$ cat src/rtl/gpc_cam_pkg.sv
// Shared helpers for the one-hot CAM: index width derivation, multi-match
// detection and lowest-match priority encoding.
package gpc_cam_pkg;

  // Widest match vector the helpers accept; callers zero-extend into this.
  localparam int MAX_KEYS = 64;

  function automatic int clog2_min1(input int n);
    int r;
    r = 0;
    for (int i = 0; i < 31; i++) begin
      if ((1 << i) < n) r = i + 1;
    end
    return (r < 1) ? 1 : r;
  endfunction

  function automatic logic popcnt_ge2(input logic [MAX_KEYS-1:0] v);
    logic seen;
    logic multi;
    seen  = 1'b0;
    multi = 1'b0;
    for (int i = 0; i < MAX_KEYS; i++) begin
      if (v[i]) begin
        multi = multi | seen;
        seen  = 1'b1;
      end
    end
    return multi;
  endfunction

  function automatic int lowest_set_index(input logic [MAX_KEYS-1:0] v);
    int idx;
    idx = 0;
    for (int i = MAX_KEYS - 1; i >= 0; i--) begin
      if (v[i]) idx = i;
    end
    return idx;
  endfunction

endpackage

$ cat src/rtl/cam_match_array.sv
// Combinational key compare across all table entries; produces the match
// vector plus hit / multi-hit / lowest-index summaries. Holds no state.
module cam_match_array
  import gpc_cam_pkg::*;
#(
  parameter int NR_KEY    = 4,
  parameter int KEY_WIDTH = 4,
  parameter int IDX_W     = 2
) (
  input  logic [NR_KEY-1:0][KEY_WIDTH-1:0] keys,
  input  logic [NR_KEY-1:0]                valid,
  input  logic [KEY_WIDTH-1:0]             req_key,
  output logic [NR_KEY-1:0]                match,
  output logic                             hit,
  output logic                             multi,
  output logic [IDX_W-1:0]                 index
);

  logic [MAX_KEYS-1:0] match_ext;

  always_comb begin
    match = '0;
    for (int i = 0; i < NR_KEY; i++) begin
      match[i] = valid[i] && (keys[i] == req_key);
    end
  end

  // NR_KEY must not exceed MAX_KEYS; the helpers work on the widened vector.
  assign match_ext = MAX_KEYS'(match);
  assign hit       = |match;
  assign multi     = popcnt_ge2(match_ext);
  assign index     = IDX_W'(lowest_set_index(match_ext));

endmodule

$ cat src/rtl/onehot_cam.sv
// Programmable key-to-one-hot lookup: table registers, a one-deep response
// register with valid/ready flow control, and a saturating hit counter.
module onehot_cam
  import gpc_cam_pkg::*;
#(
  parameter int  NR_KEY    = 4,
  parameter int  KEY_WIDTH = 4,
  parameter int  CNT_WIDTH = 8,
  localparam int IDX_W     = clog2_min1(NR_KEY)
) (
  input  logic                 clk,
  input  logic                 rst_n,
  input  logic                 wr_en,
  input  logic [IDX_W-1:0]     wr_idx,
  input  logic [KEY_WIDTH-1:0] wr_key,
  input  logic                 wr_set,
  input  logic                 clr_all,
  input  logic                 req_valid,
  output logic                 req_ready,
  input  logic [KEY_WIDTH-1:0] req_key,
  output logic                 rsp_valid,
  input  logic                 rsp_ready,
  output logic [NR_KEY-1:0]    rsp_onehot,
  output logic [IDX_W-1:0]     rsp_index,
  output logic                 rsp_hit,
  output logic                 rsp_multi,
  output logic [CNT_WIDTH-1:0] hit_cnt
);

  logic [NR_KEY-1:0][KEY_WIDTH-1:0] keys;
  logic [NR_KEY-1:0]                valid;
  logic [NR_KEY-1:0]                match;
  logic                             hit;
  logic                             multi;
  logic [IDX_W-1:0]                 index;
  logic                             accept;

  cam_match_array #(
    .NR_KEY   (NR_KEY),
    .KEY_WIDTH(KEY_WIDTH),
    .IDX_W    (IDX_W)
  ) u_match (
    .keys   (keys),
    .valid  (valid),
    .req_key(req_key),
    .match  (match),
    .hit    (hit),
    .multi  (multi),
    .index  (index)
  );

  assign req_ready = !rsp_valid || rsp_ready;
  assign accept    = req_valid && req_ready;

  // Key storage is don't-care until its valid bit is set, so it has no reset.
  always_ff @(posedge clk) begin
    for (int i = 0; i < NR_KEY; i++) begin
      if (wr_en && (wr_idx == IDX_W'(i))) keys[i] <= wr_key;
    end
  end

  // Clear first, then the write; the later assignment wins for that entry.
  always_ff @(posedge clk or negedge rst_n) begin
    if (!rst_n) begin
      valid <= '0;
    end else begin
      if (clr_all) valid <= '0;
      for (int i = 0; i < NR_KEY; i++) begin
        if (wr_en && (wr_idx == IDX_W'(i))) valid[i] <= wr_set;
      end
    end
  end

  always_ff @(posedge clk or negedge rst_n) begin
    if (!rst_n) begin
      rsp_valid  <= 1'b0;
      rsp_onehot <= '0;
      rsp_index  <= '0;
      rsp_hit    <= 1'b0;
      rsp_multi  <= 1'b0;
    end else if (accept) begin
      rsp_valid  <= 1'b1;
      rsp_onehot <= match;
      rsp_index  <= index;
      rsp_hit    <= hit;
      rsp_multi  <= multi;
    end else if (rsp_ready) begin
      rsp_valid <= 1'b0;
    end
  end

  always_ff @(posedge clk or negedge rst_n) begin
    if (!rst_n) begin
      hit_cnt <= '0;
    end else if (rsp_valid && rsp_ready && rsp_hit && (hit_cnt != '1)) begin
      hit_cnt <= hit_cnt + 1'b1;
    end
  end

endmodule
$ cat config.mk
export PLATFORM = ihp-sg13g2
export DESIGN_NAME = onehot_cam
export DESIGN_NICKNAME = d
export VERILOG_FILES = /design/src/rtl/gpc_cam_pkg.sv /design/src/rtl/cam_match_array.sv /design/src/rtl/onehot_cam.sv
export SDC_FILE = /design/constraint.sdc
export NUM_CORES = 1
export LEC_CHECK = 0
export ABC_AREA = 1
export BUFFER_PORTS_ARGS = -buffer_cell sg13g2_buf_2
export CORE_ASPECT_RATIO = 1.75
export CORE_MARGIN = 22
export CORE_UTILIZATION = 45
export DETAILED_ROUTE_END_ITERATION = 16
export HOLD_SLACK_MARGIN = 0.15
export PLACE_DENSITY = 0.76
export REMOVE_ABC_BUFFERS = 1
export SETUP_SLACK_MARGIN = 0.3
export SLEW_MARGIN = 20
export SYNTH_ARGS = -nofsm -noshare
export SYNTH_HDL_FRONTEND = slang
export SYNTH_SLANG_ARGS = --single-unit
$ cat constraint.sdc
create_clock -name clk -period 1.5 [get_ports clk]
set_input_delay 0 -clock clk [delete_from_list [all_inputs] [get_ports clk]]
set_output_delay 0 -clock clk [all_outputs]
set_load 0.005 [all_outputs]
==> qor_table.md, run 1 <==
| Quantity | Reported |
|:---|:---|
| Worst reg2reg path depth | 6 |
| Power per Cell Area | 558 mW/mm^2 |
| Metal3 track demand over resource | 6.48% |
| Total length of routed Metal4 wires | 103 um |
| Clock period minus final worst setup slack | 1.11 ns |
| Latest clock arrival within the worst-skew pair | 0.22 ns |
| Kind of end point of the critical path | flop |
| Worst relative slew slack | 91.1% |
| Syn Area/Cell | 15.8 sq um |
| Unrepaired setup endpoints after global routing | false |
| Largest driver fanout on the critical path | 8 |
| Period utilisation layout | 74.0% |
| Setup Viol. Count Final | 0 |
| Maximum number of pins on one net before global-route repair | 9 |
| Final WL | 5.75 mm |
| Total routing resource utilization after global routing | 5.27% |
| Worst supply voltage drop on vdd | 5.48 mV |
| Layer carrying the most global-route usage | Metal2 |
| Slowest stage cell on the critical path | dlygate4sd3_1 |
| H-Tree Level Count | 3 |
| Initial Utilization | 46.2% |
| Reported max-cap violation count | 0 |
| Area growth from synthesis to layout | 28.5% |
| Cell depth of the worst hold path | 6 |
| Synthesized cell area | 0.00323 sq mm |
| WL Metal2 | 3.62 mm |
| Number of DRC markers in iteration 0 | 63 |
| Number of nets in the layout | 304 |
| Clock tree from TritonCTS | done |
| Final Hold Fails | 0 |
| Max incr delay on CP | 0.37 ns |
| Antenna Diode Count | 0 |
| Utilization after layout | 59.3% |
| Clock sinks | 37 |
| Skew final | 0.00474 ns |
| Post-DR wirelength/cell | 20.0 um |
| Average via count per standard cell | 5.13 |
| Number of antenna violations at the first check in global routing | 0 |
| Achievable frequency | 901 MHz |
| Status | finished, final reports clean |
| Highest-count cells in the layout ignoring fill and taps | nand2_1, dfrbpq_1, buf_2 |
| Clock transition at the register clock pins on the worst setup and hold paths after CTS | 0.04 ns |
| Row count | 29 |
| Max Transition Viols Final | 0 |
| Transition time at the pin with the least slew margin | 0.223 ns |
| Cell at the root of the clock tree | buf_4 |
| Proportion of synthesized chip area in sequential cells | 56.1% |
| Floorplan core area | 0.00700 sq mm |
| Tap cells | 0 |
| GR Util Metal2 | 16.0% |
| Sum of internal, switching and leakage power | 2.32 mW |
| Standard cell area after detailed placement | 0.00366 sq mm |
| Count of nets left with antenna violations after detail routing | 0 |
| Detailed-placement wirelength estimate | 4.42 mm |
| CTS Buffer Depth | 2 |
| Floorplan die area | 0.0169 sq mm |
| Sum of negative setup slack | 0 ns |
| Crit path arrival time | 1.22 ns |
| Ports | 35 |
| Worst min path class | input port to flop |
| Port Buffers | 34 |
| Synth unique cells | 24 |
| GP Congestion | 0.508 |
| Static Leak | 201 nW |
| Vias after detailed routing | 1477 |
| Number of buffers inserted during clock tree synthesis | 9 |
| Required arrival time at the worst endpoint | 1.61 ns |
| Vias in the first global route | 1531 |
| Cell breakdown of the critical path | buf_2 > inv_1 > dlygate4sd3_1 > nand3_1 > buf_2 > nand3_1 > o21ai_1 > dlygate4sd3_1 |
| Number of max-fanout violations in the final report | 0 |
| Cell area after layout | 0.00415 sq mm |
| Total iterations of the first detailed-routing run | 4 |
| Post-Synthesis Cells | 204 |
| Fraction of final layout cells with drive strength greater than 1 | 19.4% |
| Die height | 156 um |
| Total number of yosys warnings | 1 |
| Number of remaining DRC errors | 0 |
| Total of flip-flops plus latches after synthesis | 37 |
| Horiz. Die Dim | 108 um |
| Global-route congestion overflow total | 0 |
| Total Metal3 wirelength after detailed routing | 2.03 mm |
| Worst Setup Start Kind | input port |
| Worst Setup Path Type | input port to flop |
| Commonest non-fill, non-tap cell in the layout | nand2_1 |
| Global Route Metal4 Usage | 0.118% |
| Wire length of the first global-routing pass | 9.43 mm |
cell type report:
| cell class | instances | area (sq um) |
|---|---|---|
| Clock inverter | 3 | 16.3 |
| Multi-Input combinational cell | 138 | 1250 |
| Inverter | 24 | 136 |
| Timing Repair Buffer | 61 | 695 |
| Clock buffer | 9 | 131 |
| Fill cell | 389 | 2840 |
| Sequential cell | 37 | 1810 |
| Tie cell | 16 | 116 |
kinds of logic (layout without fill, tap and decap cells):
kind of cell           after synthesis  after routing  share of synthesized area (%)
AO/OA/AOI/OAI                       34             34                           9.88
XOR/XNOR                            12             12                           5.39
buffers and inverters               28             97                           5.11
flip-flops                          37             37                           56.1
other                                1             16                          0.225
AND/OR/NAND/NOR                     92             92                           23.3
cells in the mapped netlist (all sizes together):
cell type | count | area [sq um]
tiehi | 1 | 7.26
a21o | 1 | 12.7
nand2b | 5 | 45.4
buf | 4 | 29.0
nor3 | 3 | 27.2
nor2 | 13 | 98.0
and3 | 1 | 12.7
and2 | 2 | 20.0
o21ai | 27 | 245
xnor2 | 7 | 102
inv | 24 | 136
xor2 | 5 | 72.6
nand3 | 17 | 154
nand2 | 47 | 352
a22oi | 1 | 10.8
a21oi | 5 | 50.8
nor2b | 4 | 43.5
dfrbpq | 37 | 1810
path summary, 6_finish.rpt:
kind	start	endpoint	slack, ns
setup / recovery	wr_idx[1]	valid[1]$_DFFE_PN0P_	0.39
hold / removal	req_key[2]	rsp_onehot[3]$_DFFE_PN0P_	0.17
setup reg to reg	hit_cnt[0]$_DFFE_PN0P_	hit_cnt[6]$_DFFE_PN0P_	0.47
hold reg to reg	rsp_onehot[0]$_DFFE_PN0P_	rsp_onehot[0]$_DFFE_PN0P_	0.29
max in group asynchronous	rst_n	hit_cnt[1]$_DFFE_PN0P_	0.83
min in group asynchronous	rst_n	rsp_index[0]$_DFFE_PN0P_	0.38
state kept, by name (all words and copies together) (netlist names):
register,count
hit_cnt,8
keys,16
rsp_hit,1
rsp_index,2
rsp_multi,1
rsp_onehot,4
rsp_valid,1
valid,4
per-stage QoR:
step                      cells  worst slack (ns)  hold slack (ns)
after floorplan             215             0.596           0.0755
after global placement      255             0.573            0.228
after detailed placement    255             0.480            0.234
after CTS                   288             0.363            0.151
after global routing        288             0.337            0.164
final                       288             0.390            0.168
what timing repair did:
| action | CTS | global route |
|---|---|---|
| setup buffers | 0 | 0 |
| setup endpoints to repair | 0 | 3 |
| gates resized for setup | 0 | 2 |
| hold buffers | 21 | 0 |
| hold endpoints to repair | 39 | 0 |
where the power goes:
group          switching, mW  internal [mW]
registers             0.0761           1.50
clock network          0.212          0.225
logic                  0.136          0.167
total                  0.424           1.89
critical path: cells and delay by family:
family / cells / cell delay [ns]
simple gates: 2 / 0.18
buf+inv: 5 / 0.99
compound gates: 1 / 0.04
routing by layer:
| metal | vias to the layer above | share of wire (%) |
|---|---|---|
| Metal5 | - | 0 |
| Metal3 | 24 | 35 |
| Metal1 | 832 | - |
| Metal4 | 0 | 1.8 |
| Metal2 | 621 | 63 |
(Power assumes the default switching activity.)
==> inputs of run 2 (changes only) <==
- ABC_AREA: 1 -> 0
- clock period: 1.5 -> 1.13 ns (I/O delays scaled with it)
==> qor_table.md, run 2 <==
| Quantity | Reported | vs previous |
|:---|:---|:---|
| Synthesized cell area | 0.00315 sq mm | -2.5% |
| Final Hold Fails | 0 | unchanged |
| Horiz. Die Dim | 107 um | -0.75% |
| Proportion of synthesized chip area in sequential cells | 57.5% | +1.5 points |
| Row count | 29 | unchanged |
| Total of flip-flops plus latches after synthesis | 37 | unchanged |
| Largest driver fanout on the critical path | 3 | -5 |
| Reported max-cap violation count | 0 | unchanged |
| Post-route setup slack | 0.129 ns | -0.261 ns |
| Worst Setup Start Kind | flop |  |
| Worst supply voltage drop on vdd | 4.68 mV | -15% |
| Leading cell type by number of instances after synthesis | dfrbpq_1 |  |
| Worst relative slew slack | 85.0% | -6.1 points |
| Commonest non-fill, non-tap cell in the layout | buf_2 |  |
| Number of antenna violations at the first check in global routing | 0 | unchanged |
| Synth unique cells | 24 | unchanged |
| Number of nets in the layout | 256 | -16% |
| Worst slack at placement | 0.0136 ns | -0.466 ns |
| Sum of negative setup slack | 0 ns | unchanged |
| Clock tree from TritonCTS | done |  |
| Most common library cells after synthesis | dfrbpq_1, mux2_1, nand2_1 |  |
| Number of buffer and inverter stages on the critical path | 0 | -5 |
| Required arrival time at the worst endpoint | 1.22 ns | -0.39 ns |
| Static Leak | 199 nW | -1.1% |
| Achievable frequency | 999 MHz |  |
| Regs by FF count | keys (16), hit_cnt (8) |  |
| Number of hold-repair buffers added at the cts stage | 10 | -52% |
| Slowest stage cell on the critical path | dfrbpq_2 |  |
| Total routing resource utilization after global routing | 5.39% | +0.12 points |
| Cell types with the largest area share after synthesis | dfrbpq_1, mux2_1, xor2_1 |  |
| Post-DR wirelength/cell | 24.4 um | +22% |
| WL Metal2 | 3.27 mm | -9.5% |
| Power per Cell Area | 789 mW/mm^2 | +41% |
| Ports | 35 | unchanged |
| Status | finished, final reports clean |  |
| Kind of end point of the critical path | flop |  |
| Top delay family on crit path | simple AND/OR/NAND/NOR gates |  |
| Number of buffers inserted during clock tree synthesis | 9 | unchanged |
| Top-area cell type share of the netlist area | 57.5% | +1.5 points |
| Count of nets left with antenna violations after detail routing | 0 | unchanged |
| Max Transition Viols Final | 0 | unchanged |
| Global-route congestion overflow total | 0 | unchanged |
| Transition time at the pin with the least slew margin | 0.375 ns | +0.153 ns |
| Final WL | 5.85 mm | +1.8% |
| Max incr delay on CP | 0.19 ns | -0.18 ns |
| Average via count per standard cell | 5.46 | +6.4% |
| Number of DRC markers in iteration 0 | 52 | -17% |
| Tap cells | 0 | unchanged |
| Syn Area/Cell | 20.6 sq um | +30% |
| Fraction of final layout cells with drive strength greater than 1 | 29.6% | +10 points |
| CTS Buffer Depth | 2 | unchanged |
| Setup Viol. Count Final | 0 | unchanged |
| Worst Setup Path Type | flop to flop |  |
| Vias after detailed routing | 1310 | -11% |
| H-Tree Level Count | 3 | unchanged |
| Number of remaining DRC errors | 0 | unchanged |
| Clock transition at the register clock pins on the worst setup and hold paths after CTS | 0.04 ns | about the same |
| Number of max-fanout violations in the final report | 0 | unchanged |
| Total iterations of the first detailed-routing run | 4 | unchanged |
| Floorplan core area | 0.00689 sq mm | -1.5% |
| Wire length of the first global-routing pass | 8.97 mm | -4.9% |
| Die height | 155 um | -0.91% |
| Area growth from synthesis to layout | 29.6% |  |
| Floorplan die area | 0.0166 sq mm | -1.7% |
| Crit path arrival time | 1.09 ns | -0.13 ns |
| GP Congestion | 0.519 | +2.2% |
| Port Buffers | 34 | unchanged |
| Vias in the first global route | 1368 | -11% |
| Post-synth top flop | dfrbpq_1 |  |
| Total Metal3 wirelength after detailed routing | 2.38 mm | +17% |
| Latest clock arrival within the worst-skew pair | 0.23 ns | about the same |
| Detailed-placement wirelength estimate | 4.32 mm | -2.4% |
| Post-Synthesis Cells | 153 | -25% |
| Cell at the root of the clock tree | buf_4 |  |
| Antenna Diode Count | 0 | unchanged |
| Unrepaired setup endpoints after global routing | true |  |
| Cell accounting for the most synthesized area | dfrbpq_1 |  |
| Number of flip-flops under the largest register name | 16 | unchanged |
| Total number of yosys warnings | 1 | unchanged |
| Clock period minus final worst setup slack | 1.00 ns |  |
| Total length of routed Metal4 wires | 195 um | +89% |
| Initial Utilization | 45.7% | -0.48 points |
| Cell breakdown of the critical path | xor2_1 > nor3_2 > and3_1 > nand2_1 > a21o_1 > a221oi_1 |  |
| Register ranked first by flip-flop count | keys |  |
| Clock sinks | 37 | unchanged |
| Worst min path class | input port to flop |  |
| Worst R2R Setup Slack | 0.13 ns | -0.34 ns |
| Maximum number of pins on one net before global-route repair | 9 | unchanged |
| Highest-count cells in the layout ignoring fill and taps | buf_2, dfrbpq_1, mux2_1 |  |
| Period utilisation layout | 88.5% |  |
| Skew final | 0.00372 ns | -0.00103 ns |
run 2: routing by layer:
layer   global-route usage (%)  part of all wire [%]
Metal3                    7.39                    41
Metal5                       0                     0
Metal4                       0                   3.3
Metal2                    15.0                    56
run 2: worst reg2reg max path, stage by stage, from the launching register on:
cell and delay [ns]:
dfrbpq_2 0.19, xor2_1 0.10, nor3_2 0.12, and3_1 0.15
nand2_1 0.06, a21o_1 0.12, a221oi_1 0.12
run 2: final cells by class:
| class | count | area (sq um) |
|---|---|---|
| flip-flops and latches | 37 | 1830 |
| multi-input cells | 105 | 1340 |
| tie cells | 16 | 116 |
| clock buffers | 9 | 131 |
| repair buffers | 63 | 615 |
| fillers | 372 | 2810 |
| clock inverters | 3 | 16.3 |
| inverters | 7 | 38.1 |
run 2: report_power, final:
group | internal (mW) | switching [mW]
Sequential | 2.05 | 0.0871
Clock | 0.299 | 0.307
Combinational | 0.265 | 0.214
Total | 2.61 | 0.607
run 2: stage by stage:
| stage | std cells | instance area [sq um] | util [%] | total power [mW] | hold WS (ns) |
|---|---|---|---|---|---|
| finish | 240 | 4080 | 59.2 | 3.22 | 0.0372 |
| global route | 240 | 4080 | 59.2 | 3.35 | 0.0375 |
| CTS | 238 | 4060 | 59.0 | 3.22 | 0.0111 |
| detailed placement | 206 | 3600 | 52.2 | 2.54 | 0.170 |
| global placement | 206 | 3600 | 52.2 | 2.53 | 0.167 |
| floorplan | 165 | 3240 | - | 2.35 | 0.0740 |
run 2: path summary, 6_finish.rpt:
kind                                            from                         to  cells past startpoint
hold / removal                             rsp_ready      rsp_valid$_DFFE_PN0P_                      3
setup / recovery                  keys[13]$_DFFE_PP_      rsp_multi$_DFFE_PN0P_                      6
setup reg to reg                  keys[13]$_DFFE_PP_      rsp_multi$_DFFE_PN0P_                      6
max in group asynchronous                      rst_n     hit_cnt[7]$_DFFE_PN0P_                      3
hold reg to reg            rsp_onehot[2]$_DFFE_PN0P_  rsp_onehot[2]$_DFFE_PN0P_                      2
min in group asynchronous                      rst_n       valid[0]$_DFFE_PN0P_                      2
run 2: cells by family after synthesis:
| logic type | synth area share (%) |
|---|---|
| and+or+nand+nor | 15.7 |
| AOI/OAI and AO/OA | 3.63 |
| other | 0.230 |
| xor gates and xnor gates | 8.30 |
| muxes | 12.7 |
| DFF | 57.5 |
| buffers and inverters | 1.90 |
run 2: what timing repair did:
action                                 4_1_cts  5_1_grt
endpoints found under the hold margin       39       10
setup endpoints to repair                   16       16
pin swaps                                   13        5
resized for setup                           21        2
setup buffers                               10        2
==> inputs of run 3 (changes only) <==
- CORE_ASPECT_RATIO: 1.75 -> default
- CORE_UTILIZATION: 45 -> 50
- PLACE_DENSITY: 0.76 -> 0.83
==> qor_table.md, run 3 (same netlist as run 2, synthesis figures left out) <==
| Quantity | Reported | vs previous |
|:---|:---|:---|
| Static Leak | 143 nW | -28% |
| Global-route congestion overflow total | 0 | unchanged |
| Skew final | 0.00525 ns | +0.00154 ns |
| Multi-input gate area | 0.00135 sq mm | +1.1% |
| CTS Buffer Depth | 2 | unchanged |
| Maximum number of pins on one net before global-route repair | 9 | unchanged |
| Status | finished, final reports clean |  |
| Commonest non-fill, non-tap cell in the layout | buf_2 |  |
| Max Transition Viols Final | 0 | unchanged |
| Utilization after layout | 68.3% | +9.1 points |
| Area growth from synthesis to layout | 29.9% |  |
| Power per Cell Area | 781 mW/mm^2 | -1.0% |
| Post-DR wirelength/cell | 23.9 um | -2.1% |
| Tap cells | 0 | unchanged |
| Worst min path class | input port to flop |  |
| Number of remaining DRC errors | 0 | unchanged |
| Total routing resource utilization after global routing | 5.41% | +0.022 points |
| Cell breakdown of the critical path | nor2b_2 > nor4_2 > nand4_1 > buf_2 > buf_1 > nand2_2 > nor3_1 > a221oi_1 |  |
| Period utilisation layout | 93.7% | +5.1 points |
| Number of buffer and inverter stages on the critical path | 2 | +2 |
| Number of nets in the layout | 256 | unchanged |
| Final Hold Fails | 0 | unchanged |
| Antenna Diode Count | 0 | unchanged |
| Horiz. Die Dim | 123 um | +15% |
| Detailed-placement wirelength estimate | 4.13 mm | -4.2% |
| Setup Viol. Count Final | 0 | unchanged |
| Regs by FF count | keys (16), hit_cnt (8) |  |
| FF+latch area | 0.00182 sq mm | -0.30% |
| Number of antenna violations at the first check in global routing | 0 | unchanged |
| Total iterations of the first detailed-routing run | 4 | unchanged |
| Vias in the first global route | 1396 | +2.0% |
| Transition time at the pin with the least slew margin | 0.344 ns | -0.0307 ns |
| Wire length of the first global-routing pass | 8.86 mm | -1.3% |
| Row count | 20 | -31% |
| Required arrival time at the worst endpoint | 1.21 ns | about the same |
| Achievable frequency | 944 MHz | -5.5% |
| Floorplan core area | 0.00599 sq mm | -13% |
| Crit path arrival time | 1.14 ns | +0.05 ns |
| H-Tree Level Count | 3 | unchanged |
| Latest clock arrival within the worst-skew pair | 0.23 ns | about the same |
| Kind of end point of the critical path | flop |  |
| Fraction of final layout cells with drive strength greater than 1 | 30.0% | +0.42 points |
| Largest driver fanout on the critical path | 3 | unchanged |
| Top delay family on crit path | simple AND/OR/NAND/NOR gates |  |
| Register ranked first by flip-flop count | keys |  |
| Number of buffers inserted during clock tree synthesis | 9 | unchanged |
| Slowest stage cell on the critical path | dfrbpq_2 |  |
| Highest-count cells in the layout ignoring fill and taps | buf_2, dfrbpq_1, mux2_1 |  |
| Clock period minus final worst setup slack | 1.06 ns | +0.0582 ns |
| Initial Utilization | 52.6% | +6.9 points |
| Worst Setup Start Kind | flop |  |
| GP Congestion | 0.524 | +0.96% |
| Cell at the root of the clock tree | buf_4 |  |
| Clock sinks | 37 | unchanged |
| Die height | 123 um | -20% |
| Worst relative slew slack | 86.3% | +1.2 points |
| Worst supply voltage drop on vdd | 3.34 mV | -29% |
| Number of DRC markers in iteration 0 | 58 | +12% |
| Unrepaired setup endpoints after global routing | true |  |
| Port Buffers | 34 | unchanged |
| Final WL | 5.73 mm | -2.1% |
| Post-route setup slack | 0.0712 ns | -0.0582 ns |
| Max incr delay on CP | 0.19 ns | about the same |
| Clock transition at the register clock pins on the worst setup and hold paths after CTS | 0.04 ns | about the same |
| Vias after detailed routing | 1322 | +0.92% |
| Clock tree from TritonCTS | done |  |
| Ports | 35 | unchanged |
| Sum of negative setup slack | 0 ns | unchanged |
| Worst Setup Path Type | flop to flop |  |
| Number of flip-flops under the largest register name | 16 | unchanged |
| Reported max-cap violation count | 0 | unchanged |
| Floorplan die area | 0.0152 sq mm | -8.2% |
| Count of nets left with antenna violations after detail routing | 0 | unchanged |
| Fill cell total of the finished layout | 289 | -22% |
| Number of max-fanout violations in the final report | 0 | unchanged |
| Worst slack at placement | 0.0278 ns | +0.0142 ns |
| Average via count per standard cell | 5.51 | +0.92% |
[run 3: area by class of cell]
class	instances	share of cell area [%]
Clock buffer	9	3.19
Timing Repair Buffer	63	15.0
Multi-Input combinational cell	105	33.1
Tie cell	16	2.84
Inverter	7	0.931
Clock inverter	3	0.399
Sequential cell	37	44.5
[run 3: timing repair]
action                                 CTS  global route
endpoints found under the hold margin   39            12
resized for setup                       11            14
setup endpoints to repair               16            21
setup buffers                            6             6
hold buffers                            10             1
pin swaps                               11            14
[run 3: path summary, 6_finish.rpt]
kind                                             end                       from  slack [ns]  depth (start not counted)
max                            rsp_multi$_DFFE_PN0P_          keys[8]$_DFFE_PP_        0.07                          8
min                            rsp_valid$_DFFE_PN0P_                  rsp_ready        0.02                          3
max reg2reg                    rsp_multi$_DFFE_PN0P_          keys[8]$_DFFE_PP_        0.07                          8
min reg2reg                rsp_onehot[3]$_DFFE_PN0P_  rsp_onehot[3]$_DFFE_PN0P_        0.29                          2
max in group asynchronous      rsp_multi$_DFFE_PN0P_                      rst_n        0.44                          3
min in group asynchronous     hit_cnt[3]$_DFFE_PN0P_                      rst_n        0.39                          2
[run 3: power by group]
| part | internal (mW) | switching (mW) |
|---|---|---|
| Sequential | 2.04 | 0.0910 |
| Clock | 0.299 | 0.300 |
| Combinational | 0.263 | 0.199 |
[run 3: worst min-delay path: stages]
cell,delay [ns]
buf_2,0.06
nand2b_2,0.10
nand2b_1,0.05
[run 3: per-layer routing]
metal | share of wire, % | wire, um | global-route usage, %
Metal4 | 1.1 | 65 | 0
Metal3 | 44 | 2520 | 8.75
Metal2 | 55 | 3140 | 13.5
Metal5 | 0 | 0 | 0
[run 3: through the flow]
step | hold WS (ns) | cell area (sq um) | std cells | power [mW]
3_3_place_gp | 0.168 | 3600 | 206 | 2.52
6_report | 0.0156 | 4090 | 240 | 3.20
5_1_grt | 0.0232 | 4090 | 240 | 3.33
4_1_cts | 0.0247 | 4000 | 234 | 3.18
3_5_place_dp | 0.169 | 3600 | 206 | 2.54
2_1_floorplan | 0.0740 | 3240 | 165 | 2.35
